===== config.mk =====
export PLATFORM = asap7
export DESIGN_NAME = counting123_gen_flat
export DESIGN_NICKNAME = d
export VERILOG_FILES = /design/src/rtl/counting123_pkg.sv /design/src/rtl/counting123_gen_if.sv /design/src/rtl/counting123_burst.sv /design/src/rtl/counting123_gen.sv /design/src/flat_wrapper.sv
export SDC_FILE = /design/constraint.sdc
export NUM_CORES = 1
export LEC_CHECK = 0
export BUFFER_PORTS_ARGS = -buffer_cell BUFx4_ASAP7_75t_R
export CAP_MARGIN = 20
export CORE_MARGIN = 0.75
export CORE_UTILIZATION = 58
export CORNER = WC
export CTS_CLUSTER_SIZE = 14
export DETAILED_ROUTE_END_ITERATION = 12
export GPL_ROUTABILITY_DRIVEN = 0
export MAX_ROUTING_LAYER = M5
export PLACE_DENSITY_LB_ADDON = 0.08
export SLEW_MARGIN = 20
export SYNTH_ARGS = -nofsm -noshare
export SYNTH_HDL_FRONTEND = slang
export SYNTH_SLANG_ARGS = --single-unit

===== constraint.sdc =====
# times in ps, capacitances in fF
create_clock -name clk -period 580 [get_ports clk]
set_input_delay 58 -clock clk [delete_from_list [all_inputs] [get_ports clk]]
set_output_delay 58 -clock clk [all_outputs]
set_load 1 [all_outputs]

===== src/rtl/counting123_pkg.sv =====
// Shared types and symbol encoding for the counting 1-2-3 generator and detector.
package counting123_pkg;

  typedef enum logic [2:0] {
    IDLE,
    ONE,
    TWO,
    THREE,
    GAP,
    DONE
  } state_t;

  localparam logic [1:0] SYM_IDLE  = 2'd0;
  localparam logic [1:0] SYM_ONE   = 2'd1;
  localparam logic [1:0] SYM_TWO   = 2'd2;
  localparam logic [1:0] SYM_THREE = 2'd3;

  // First phase after `s` whose run length is nonzero; DONE when none remain.
  function automatic state_t next_phase(input state_t s, input logic nz1,
                                        input logic nz2, input logic nz3);
    state_t r;
    r = DONE;
    case (s)
      IDLE:    r = nz1 ? ONE : (nz2 ? TWO : (nz3 ? THREE : DONE));
      ONE:     r = nz2 ? TWO : (nz3 ? THREE : DONE);
      TWO:     r = nz3 ? THREE : DONE;
      default: r = DONE;
    endcase
    return r;
  endfunction

endpackage


===== src/rtl/counting123_gen_if.sv =====
// Request/stream bundle between a frame requester and the counting 1-2-3 generator.
interface counting123_gen_if #(parameter int CNT_W = 4);
  logic             start;
  logic [CNT_W-1:0] n1;
  logic [CNT_W-1:0] n2;
  logic [CNT_W-1:0] n3;
  logic [1:0]       num;
  logic             busy;
  logic             done;

  modport master (output start, n1, n2, n3, input num, busy, done);
  modport slave  (input start, n1, n2, n3, output num, busy, done);
endinterface


===== src/rtl/counting123_burst.sv =====
// Loadable run-length down-counter; reloaded on entry to each symbol phase.
module counting123_burst #(
  parameter int CNT_W = 4
) (
  input  logic             clk,
  input  logic             rst_n,
  input  logic             load,
  input  logic [CNT_W-1:0] len,
  input  logic             en,
  output logic             last,
  output logic             zero
);

  logic [CNT_W-1:0] cnt;

  // Holds at zero instead of wrapping.
  always_ff @(posedge clk) begin
    if (!rst_n)
      cnt <= '0;
    else if (load)
      cnt <= len;
    else if (en && cnt != '0)
      cnt <= cnt - 1'b1;
  end

  assign last = (cnt == CNT_W'(1));
  assign zero = (cnt == '0);

endmodule


===== src/rtl/counting123_gen.sv =====
// Framed 1/2/3 symbol stream generator. Define COUNTING123_GAP_EN to insert one
// idle GAP cycle between consecutive emitted phases.
module counting123_gen
  import counting123_pkg::*;
#(
  parameter int CNT_W = 4
) (
  input logic              clk,
  input logic              rst_n,
  counting123_gen_if.slave bus
);

  state_t           state, state_nxt, target;
  logic [CNT_W-1:0] c1, c2, c3;
  logic [CNT_W-1:0] s1, s2, s3;
  logic [CNT_W-1:0] load_len;
  logic             load, in_phase, last, zero;
  logic [1:0]       num_nxt;
  logic             busy_nxt, done_nxt;
`ifdef COUNTING123_GAP_EN
  state_t           pend;
`endif

  // In IDLE the counts are being latched this edge, so use the live request.
  assign s1 = (state == IDLE) ? bus.n1 : c1;
  assign s2 = (state == IDLE) ? bus.n2 : c2;
  assign s3 = (state == IDLE) ? bus.n3 : c3;

  assign in_phase = (state == ONE) || (state == TWO) || (state == THREE);

  always_ff @(posedge clk) begin
    if (!rst_n) begin
      state    <= IDLE;
      c1       <= '0;
      c2       <= '0;
      c3       <= '0;
      bus.num  <= SYM_IDLE;
      bus.busy <= 1'b0;
      bus.done <= 1'b0;
`ifdef COUNTING123_GAP_EN
      pend     <= IDLE;
`endif
    end else begin
      state    <= state_nxt;
      bus.num  <= num_nxt;
      bus.busy <= busy_nxt;
      bus.done <= done_nxt;
      if (state == IDLE && bus.start) begin
        c1 <= bus.n1;
        c2 <= bus.n2;
        c3 <= bus.n3;
      end
`ifdef COUNTING123_GAP_EN
      if (state_nxt == GAP)
        pend <= target;
`endif
    end
  end

  always_comb begin
    state_nxt = state;
    target    = DONE;
    case (state)
      IDLE: begin
        if (bus.start)
          state_nxt = next_phase(IDLE, |bus.n1, |bus.n2, |bus.n3);
      end
      ONE, TWO, THREE: begin
        if (last || zero) begin
          target = next_phase(state, |c1, |c2, |c3);
`ifdef COUNTING123_GAP_EN
          state_nxt = (target == DONE) ? DONE : GAP;
`else
          state_nxt = target;
`endif
        end
      end
`ifdef COUNTING123_GAP_EN
      GAP:     state_nxt = pend;
`else
      GAP:     state_nxt = IDLE;
`endif
      DONE:    state_nxt = IDLE;
      default: state_nxt = IDLE;
    endcase
  end

  always_comb begin
    num_nxt  = SYM_IDLE;
    load_len = '0;
    case (state_nxt)
      ONE:   begin num_nxt = SYM_ONE;   load_len = s1; end
      TWO:   begin num_nxt = SYM_TWO;   load_len = s2; end
      THREE: begin num_nxt = SYM_THREE; load_len = s3; end
      default: ;
    endcase
    busy_nxt = (state_nxt != IDLE);
    done_nxt = (state_nxt == DONE);
    load     = (state_nxt == ONE || state_nxt == TWO || state_nxt == THREE)
               && (state_nxt != state);
  end

  counting123_burst #(.CNT_W(CNT_W)) u_burst (
    .clk   (clk),
    .rst_n (rst_n),
    .load  (load),
    .len   (load_len),
    .en    (in_phase),
    .last  (last),
    .zero  (zero)
  );

endmodule


===== src/flat_wrapper.sv =====
// flat-port wrapper written by rule: the top's interface ports become plain ports
module counting123_gen_flat import counting123_pkg::*;
#(
  parameter int CNT_W = 4
)
  (clk, rst_n, bus_start, bus_n1, bus_n2, bus_n3, bus_num, bus_busy, bus_done);
  counting123_gen_if #(.CNT_W(CNT_W)) bus_i ();
  input logic clk;
  input logic rst_n;
  input wire logic [$bits(bus_i.start)-1:0] bus_start;
  input wire logic [$bits(bus_i.n1)-1:0] bus_n1;
  input wire logic [$bits(bus_i.n2)-1:0] bus_n2;
  input wire logic [$bits(bus_i.n3)-1:0] bus_n3;
  output wire logic [$bits(bus_i.num)-1:0] bus_num;
  output wire logic [$bits(bus_i.busy)-1:0] bus_busy;
  output wire logic [$bits(bus_i.done)-1:0] bus_done;
  assign bus_i.start = bus_start;
  assign bus_i.n1 = bus_n1;
  assign bus_i.n2 = bus_n2;
  assign bus_i.n3 = bus_n3;
  assign bus_num = bus_i.num;
  assign bus_busy = bus_i.busy;
  assign bus_done = bus_i.done;
  counting123_gen #(.CNT_W(CNT_W)) u_core (.clk(clk), .rst_n(rst_n), .bus(bus_i));
endmodule

==> results of run 1 <==
[layout make-up]
type | count | area [um^2]
multi-input combinational | 126 | 13.2
fill | 210 | 12.4
sequential | 22 | 6.42
timing repair buffer | 22 | 2.13
tap | 44 | 1.28
inverter | 14 | 0.612
clock buffer | 3 | 0.219
[registers in the layout, summed over array words and instances (netlist names)]
name	count
u_core.u_burst.cnt	4
u_core.state	3
u_core.bus.num	2
u_core.c1	4
u_core.c3	4
u_core.c2	4
u_core.bus.busy	1
[layer usage]
layer / part of all wire [%] / up-vias / GRT usage (%)
M1: - / 642 / -
M2: 41 / 797 / 18.6
M3: 51 / 46 / 18.4
M4: 3.5 / 16 / 1.65
M5: 3.2 / 0 / 2.43
M6: 0 / 0 / -
M7: 0 / - / -
[worst min-delay path by stage]
stage                              startpoint                            endpoint  cells after the start
floorplan                               rst_n          u_core.state[0]$_SDFF_PN0_                      1
global placement    u_core.c1[3]$_SDFFE_PN0P_           u_core.c1[3]$_SDFFE_PN0P_                      2
detailed placement  u_core.c1[3]$_SDFFE_PN0P_           u_core.c1[3]$_SDFFE_PN0P_                      2
CTS                                     rst_n  u_core.u_burst.cnt[2]$_SDFFE_PN0P_                      2
global route                            rst_n  u_core.u_burst.cnt[2]$_SDFFE_PN0P_                      2
finish                                  rst_n  u_core.u_burst.cnt[2]$_SDFFE_PN0P_                      2
[critical path, delay by kind of cell (launching register included)]
family / cells / cell delay (ps)
AOI/OAI and AO/OA: 3 / 169
buffers and inverters: 1 / 60
and+or+nand+nor: 3 / 171
DFF: 1 / 118
[layout by cell type, fill, tap and decap left out]
cell type / n
AND5x1: 1
AND4x1: 3
BUFx4: 18
DFFHQNx1: 22
AND3x1: 11
AOI211x1: 3
AO21x1: 9
AO33x2: 1
AO221x2: 1
AOI21x1: 2
AND2x4: 1
NOR2x1: 11
OR3x2: 1
OA21x2: 7
OR4x1: 2
AND3x2: 1
OA211x2: 21
XOR2x2: 1
INVx1: 14
NAND2x1: 22
BUFx2: 7
OR5x1: 1
AO211x2: 2
AND2x2: 8
NAND3x1: 3
OAI21x1: 1
OR3x1: 7
AOI22x1: 1
OR2x2: 4
NOR3x1: 1
[kinds of logic (layout without fill, tap and decap cells)]
kind of cell              count (synthesis)  count (layout)  synth area share [%]
and+or+nand+nor                          77              77                  33.1
AOI/OAI and AO/OA                        48              48                  26.2
xor gates and xnor gates                  1               1                 0.732
buffers and inverters                    36              39                  10.7
DFF                                      22              22                  29.3
[power breakdown]
group	internal, uW	switching, uW	total, uW
Clock	4.20	9.83	14.0
Sequential	58.2	10.1	68.4
Combinational	86.1	82.9	169
[stage by stage]
step	hold slack [ps]	util [%]	cells	setup WS [ps]	area, um^2
CTS	40.2	65.7	231	63.3	23.8
finish	41.9	65.7	231	60.7	23.8
detailed placement	114	65.1	228	49.4	23.6
global placement	115	65.1	228	53.7	23.6
global route	38.7	65.7	231	44.6	23.8
floorplan	72.3	-	184	73.8	21.9
==> impl_metrics.toml, run 1 <==
[outcome]
status = "complete, no violations"

[worst_setup_path]
cpMaxStageDelayCell = "DFFHQNx1"
cp_common_cell = "OR3x1"
start_kind = "flop"
path_cells = "INVx1, OR3x1, AOI211x1, OR3x2, OA211x2, OR3x1, AO33x2"
cp-endpoint = "u_core.u_burst.cnt[3]$_SDFFE_PN0P_"
path_class = "flop to flop"
slowest_delay_ps = 118
end_kind = "flop"
reg2reg_depth = 7
required_ps = 649
timing.rr.end = "u_core.u_burst.cnt[3]$_SDFFE_PN0P_"
setup.worst_path.start = "u_core.state[1]$_SDFF_PN0_"
critPathMaxFanout = 8
crit_arrival_ps = 589
reg2reg_setup_slack_ps = 61
crit-reg2reg-launch = "u_core.state[1]$_SDFF_PN0_"

[die]
start_util_pct = 60.5
dieArea_um2 = 58.5
rows = 22
fp.dieW_um = 7.65
die_y_um = 7.65
io_pins = 19
core_area_um2 = 36.2

[synthesis]
synth_cells = 184
synthFlopType = "DFFHQNx1"
yosysTopAreaCell = "DFFHQNx1"
syn_area_um2 = 21.9
async_flop_share_pct = 0
synth-seq-cells = 22
synth_top_cell_area_share_pct = 29.3
ys_top_cells_by_count = "DFFHQNx1 (22), NAND2x1 (22), OA211x2 (21)"
syn-num-nets = 199
synthTopCellsByArea = "DFFHQNx1 (29%), OA211x2 (11%), NAND2x1 (8.8%)"
yosysWarnings = 1
yosysSeqAreaShare_pct = 29.3
ys_types = 32
synth.avg_cell_area_um2 = 0.119

[timing]
slew_violations = 0
min_period_ps = 519
finalHoldViolCount = 0
relSlewSlack_pct = 61.1
fin_crit_sh_pct = 89.5
fin_setup_tns_ps = 0
worst_pin_slew_ps = 124
max_freq_ghz = 1.93
finalSetupViolCount = 0
fin_skew_ps = 6.03
rsz0062_at_grt = "no"

[flow_run]
max-cap-violations = 0

[routing]
vias = 1501
routed_via_density = 6.50
drc = 0
routed_wirelength_um = 375
wl_m2_um = 155
wl_m3_um = 193
drtAntennaViolNets = 0
drtIter0Drc = 18
wl_m4_um = 13
firstDrtPassIters = 2
wl_per_cell_um = 1.62

[clocking]
cts_tree = "done"
clk_pin_slew_ps = 54
ctsResizeCount = 0
cts.sinks = 22
hold_buffers = 0
cts_buffer_depth = 2
root_buffer = "BUFx2"
insertion_delay_ps = 69
numCtsBuffers = 3
htree_levels = 1
cts_setup_buffers = 0

[grt]
grt_remaining_overflow = 0
grt_pass1_wl_um = 636
grt_use_total_pct = 11.1
grt_max_degree = 23
grt_pass1_vias = 1441

[power_and_ir_drop]
ir_drop_v = 0.00262
powerDensity_nw_per_um2 = 10600
leakagePower_uw = 0.267
finalPower_uw = 252

[final_layout]
layout-drive-gt1-share_pct = 39.0
areaGrowthSynthToFinish_pct = 8.65
nets = 204
antenna_cells = 0

[min_path]
worstHoldPathType = "input port to flop"

[place]
dp_hpwl_um = 297
port_buffers = 18
(Power assumes the default switching activity.)
==> run 2: changes to the inputs <==
--- a/config.mk
+++ b/config.mk
@@ -8,7 +8,7 @@
 export BUFFER_PORTS_ARGS = -buffer_cell BUFx4_ASAP7_75t_R
 export CAP_MARGIN = 20
 export CORE_MARGIN = 0.75
-export CORE_UTILIZATION = 58
+export CORE_UTILIZATION = 53
 export CORNER = WC
 export CTS_CLUSTER_SIZE = 14
 export DETAILED_ROUTE_END_ITERATION = 12
==> constraint.sdc (replaced) <==
# times in ps, capacitances in fF
create_clock -name clk -period 461 [get_ports clk]
set_input_delay 23.05 -clock clk [delete_from_list [all_inputs] [get_ports clk]]
set_output_delay 23.05 -clock clk [all_outputs]
set_load 1 [all_outputs]
==> run 2 against run 1 <==
The run now ends with setup timing unresolved. Power increased by 48%. Sequential power rose by 21%. Critical path depth up 2. Combinational power up 61%. Wire length increased by 18%. Hold slack worse by 37 ps. Utilization is 4.2 points higher. Register-to-register slack worse by 76 ps. Non-clock buffer count up 42. Highest routed layer unchanged.
==> impl_metrics.toml, run 2 (same netlist as run 1, synthesis figures left out) <==
[timing]
min_period_ps = 476
fin_crit_sh_pct = 103
finalHoldViolCount = 0
finalSetupViolCount = 4
worst_pin_slew_ps = 121
fin_skew_ps = 6.96
relSlewSlack_pct = 62.1
fin_ws_ps = -15.0
max_freq_ghz = 2.10
rsz0062_at_grt = "yes"
slew_violations = 0

[outcome]
failed_checks = "setup timing"
status = "finished, violations left"

[place]
port_buffers = 18
dp_hpwl_um = 340
placed_area_um2 = 25.9
dp_cells = 261

[die]
die_y_um = 7.93
fp.dieW_um = 7.93
io_pins = 19
dieArea_um2 = 62.9
core_area_um2 = 39.6
start_util_pct = 55.4
rows = 23

[power_and_ir_drop]
leakagePower_uw = 0.329
powerDensity_nw_per_um2 = 13500
ir_drop_v = 0.00446
finalPower_uw = 374

[final_layout]
layout_common_cells = "BUFx2 (41), NAND2x1 (22), DFFHQNx1 (22)"
areaGrowthSynthToFinish_pct = 26.2
fin_area_um2 = 27.7
fin_cells = 276
num-fill-cells = 223
layout-drive-gt1-share_pct = 51.7
nets = 247
layout_commonest_cell = "BUFx2"
fin_util_pct = 69.9
antenna_cells = 0

[min_path]
min_to = "u_core.u_burst.cnt[2]$_SDFFE_PN0P_"
min-delay-start = "rst_n"
whs_path_depth = 2
worstHoldPathType = "input port to flop"

[routing]
routed_via_density = 6.33
drc = 0
drtIter0Drc = 40
wl_per_cell_um = 1.60
firstDrtPassIters = 3
routed_wirelength_um = 441
vias = 1747
drtAntennaViolNets = 0

[worst_setup_path]
crit_arrival_ps = 533
critical_path_buf_inv_count = 2
required_ps = 518
critPathMaxFanout = 7
timing.rr.end = "u_core.u_burst.cnt[2]$_SDFFE_PN0P_"
critical-path-top-delay-family = "simple AND/OR/NAND/NOR gates"
path_cells = "BUFx3, AND4x1, AND2x2, AO211x2, NAND3x1, AO211x2, BUFx3, NAND2x1, AND3x1"
reg2reg_depth = 9
cpMaxStageDelayCell = "DFFHQNx1"
reg2reg_setup_slack_ps = -15
start_kind = "flop"
crit-reg2reg-launch = "u_core.u_burst.cnt[1]$_SDFFE_PN0P_"
end_kind = "flop"
path_class = "flop to flop"
slowest_delay_ps = 109
setup.worst_path.start = "u_core.u_burst.cnt[1]$_SDFFE_PN0P_"

[grt]
grt_pass1_wl_um = 727
grt_max_degree = 23
grt_use_total_pct = 12.3
grt_pass1_vias = 1699
grt_remaining_overflow = 0

[clocking]
cts_buffer_depth = 2
htree_levels = 1
clk_pin_slew_ps = 58
insertion_delay_ps = 71
root_buffer = "BUFx2"
cts_tree = "done"
cts.sinks = 22
numCtsBuffers = 3

[flow_run]
max-cap-violations = 0
## run 2: how the worst max path moves through the flow
stage | endpoint | cells after the start
floorplan | u_core.u_burst.cnt[3]$_SDFFE_PN0P_ | 9
global placement | u_core.u_burst.cnt[0]$_SDFFE_PN0P_ | 7
detailed placement | u_core.u_burst.cnt[2]$_SDFFE_PN0P_ | 8
CTS | u_core.u_burst.cnt[0]$_SDFFE_PN0P_ | 8
global route | u_core.u_burst.cnt[2]$_SDFFE_PN0P_ | 9
finish | u_core.u_burst.cnt[2]$_SDFFE_PN0P_ | 9
## run 2: layer usage
metal,track usage (%),vias up,routed length (um)
M7,-,-,0
M5,2.71,0,12
M2,20.5,935,175
M1,-,729,-
M4,1.32,16,20
M6,-,0,0
M3,20.9,67,232
## run 2: stage by stage
stage / setup TNS (ps) / hold slack [ps] / setup WS (ps)
CTS: -25.3 / 2.55 / -10.1
global route: -93.5 / 1.36 / -28.7
detailed placement: -87.2 / 90.1 / -24.0
finish: -50.3 / 4.86 / -15.0
floorplan: -106 / 37.3 / -31.6
global placement: -64.1 / 89.4 / -16.9
## run 2: what timing repair did
action	CTS	global route
resized for setup	4	3
setup endpoints to repair	4	4
hold buffers	0	0
cloned	1	0
hold endpoints to repair	0	0
setup buffers	7	4
pin swaps	5	9
## run 2: final cells by class
class                           count  area [um^2]  area share (%)
Clock buffer                        3        0.219           0.791
Inverter                           14        0.612            2.21
Multi-Input combinational cell    127         13.8            49.8
Sequential cell                    22         6.42            23.2
Tap cell                           46         1.34            4.85
Timing Repair Buffer               64         5.31            19.2
## run 2: where the power goes
group	internal (uW)	leakage (uW)	switching (uW)
sequential	73.2	0.0612	9.48
clock	5.29	0.00283	13.1
combinational	148	0.265	124
==> run 3: changes to the inputs <==
--- a/config.mk
+++ b/config.mk
@@ -7,8 +7,10 @@
 export LEC_CHECK = 0
 export BUFFER_PORTS_ARGS = -buffer_cell BUFx4_ASAP7_75t_R
 export CAP_MARGIN = 20
+export CELL_PAD_IN_SITES_DETAIL_PLACEMENT = 0
+export CELL_PAD_IN_SITES_GLOBAL_PLACEMENT = 1
 export CORE_MARGIN = 0.75
-export CORE_UTILIZATION = 53
+export CORE_UTILIZATION = 41
 export CORNER = WC
 export CTS_CLUSTER_SIZE = 14
 export DETAILED_ROUTE_END_ITERATION = 12
==> run 3 against run 2 <==
The run still ends with setup timing unresolved. Maximum frequency barely moved. Non-clock buffer count rose by 1. Power fell by 1.8%. Hold slack improved by 2.3 ps. Flip-flop and latch count did not move. Global-route usage fell by 2.6 points. Combinational power fell by 2%. Utilization fell by 16 points. Setup slack improved by 0.12 ps. Largest power group unchanged.
==> impl_metrics.toml, run 3 (same netlist as run 1, synthesis figures left out) <==
[final_layout]
areaGrowthSynthToFinish_pct = 25.6
antenna_cells = 0
layout-drive-gt1-share_pct = 52.2
layout_common_cells = "BUFx2 (42), NAND2x1 (22), DFFHQNx1 (22)"
layout_commonest_cell = "BUFx2"
fin_cells = 282
nets = 247

[routing]
drtAntennaViolNets = 0
drc = 0
wl_per_cell_um = 1.57
drtIter0Drc = 30
firstDrtPassIters = 2
routed_via_density = 6.11
vias = 1722
routed_wirelength_um = 444

[grt]
grt_pass1_wl_um = 734
grt_remaining_overflow = 0
grt_max_degree = 23
grt_pass1_vias = 1678
grt_use_total_pct = 9.71

[die]
dieArea_um2 = 77.6
fp.dieW_um = 8.81
die_y_um = 8.81
io_pins = 19
rows = 26
core_area_um2 = 51.2
start_util_pct = 42.8

[min_path]
worstHoldPathType = "input port to flop"

[timing]
min_period_ps = 476
rsz0062_at_grt = "yes"
relSlewSlack_pct = 61.9
worst_pin_slew_ps = 122
finalHoldViolCount = 0
max_freq_ghz = 2.10
finalSetupViolCount = 4
fin_ws_ps = -14.8
slew_violations = 0
fin_crit_sh_pct = 103
fin_skew_ps = 6.36
hold_ws_ps = 7.15

[clocking]
cts.sinks = 22
htree_levels = 1
insertion_delay_ps = 71
root_buffer = "BUFx2"
numCtsBuffers = 3
clk_pin_slew_ps = 58
cts_tree = "done"
cts_buffer_depth = 2

[place]
dp_cells = 267
port_buffers = 18
dp_hpwl_um = 354

[power_and_ir_drop]
clkPwrFrac_pct = 5.0
power_switching_uw = 143
ir_drop_v = 0.00298
power_frac_seq_pct = 22.4
p_int_uw = 223
p_comb_share_pct = 72.6
switching_share_pct = 39.0
leakagePower_uw = 0.327
powerDensity_nw_per_um2 = 13300

[flow_run]
max-cap-violations = 0

[outcome]
failed_checks = "setup timing"
status = "finished, violations left"

[worst_setup_path]
required_ps = 538
critPathMaxFanout = 5
crit_arrival_ps = 553
path_class = "flop to flop"
start_kind = "flop"
end_kind = "flop"
## run 3: layout make-up
class | instances | area [um^2]
repair buffers | 65 | 5.44
flip-flops and latches | 22 | 6.42
multi-input cells | 126 | 13.3
clock buffers | 3 | 0.219
well taps | 52 | 1.52
inverters | 14 | 0.612
fillers | 306 | 23.6
## run 3: per-layer routing
layer,share of wire (%),GRT usage [%],vias to the layer above,wire length (um)
M7,0,-,-,0
M6,0,-,0,0
M5,2.7,2.13,0,12
M4,4.5,1.33,15,20
M3,51,15.9,67,228
M2,41,16.6,913,183
M1,-,-,727,-
## run 3: critical path: stages, from the launching register on
cell      delay (ps)
DFFHQNx1         104
NAND3x1           37
BUFx3             39
AND3x1            27
AO21x1            43
BUFx3             38
OR2x2             35
OA211x2           52
AO221x2           56
OA211x2           49
## run 3: power groups by stage
stage	Sequential [uW]	Clock, uW	Combinational (uW)
global route	83.2	20.1	281
detailed placement	84.4	0	248
global placement	84.2	0	246
CTS	82.2	18.8	263
finish	82.3	18.4	266
floorplan	87.4	0	206
## run 3: what timing repair did
item | CTS | global route
pin swaps | 10 | 2
gates cloned | 0 | 0
hold buffers | 0 | 5
endpoints found under the hold margin | 0 | 5
setup buffers | 5 | 2
endpoints found under the setup margin | 4 | 4
resized for setup | 4 | 0
## run 3: worst paths after layout
path / from / endpoint / slack (ps) / depth (start not counted)
worst max register to register: u_core.u_burst.cnt[2]$_SDFFE_PN0P_ / u_core.u_burst.cnt[0]$_SDFFE_PN0P_ / -15 / 9
worst max-delay path: u_core.u_burst.cnt[2]$_SDFFE_PN0P_ / u_core.u_burst.cnt[0]$_SDFFE_PN0P_ / -15 / 9
worst min-delay path: bus_n1[2] / u_core.c1[2]$_SDFFE_PN0P_ / 7 / 2
worst min register to register: u_core.c1[3]$_SDFFE_PN0P_ / u_core.c1[3]$_SDFFE_PN0P_ / 114 / 2
## run 3: through the flow
stage / TNS (ps) / power (uW) / utilization (%) / area [um^2] / setup slack (ps)
after floorplan: -106 / 294 / - / 22.0 / -31.6
after global placement: -58.3 / 330 / 51.1 / 26.1 / -15.5
after detailed placement: -72.2 / 333 / 51.1 / 26.1 / -20.2
after CTS: -29.9 / 364 / 52.8 / 27.0 / -12.7
after global routing: -99.8 / 384 / 53.8 / 27.5 / -27.0
final: -35.8 / 367 / 53.8 / 27.5 / -14.8
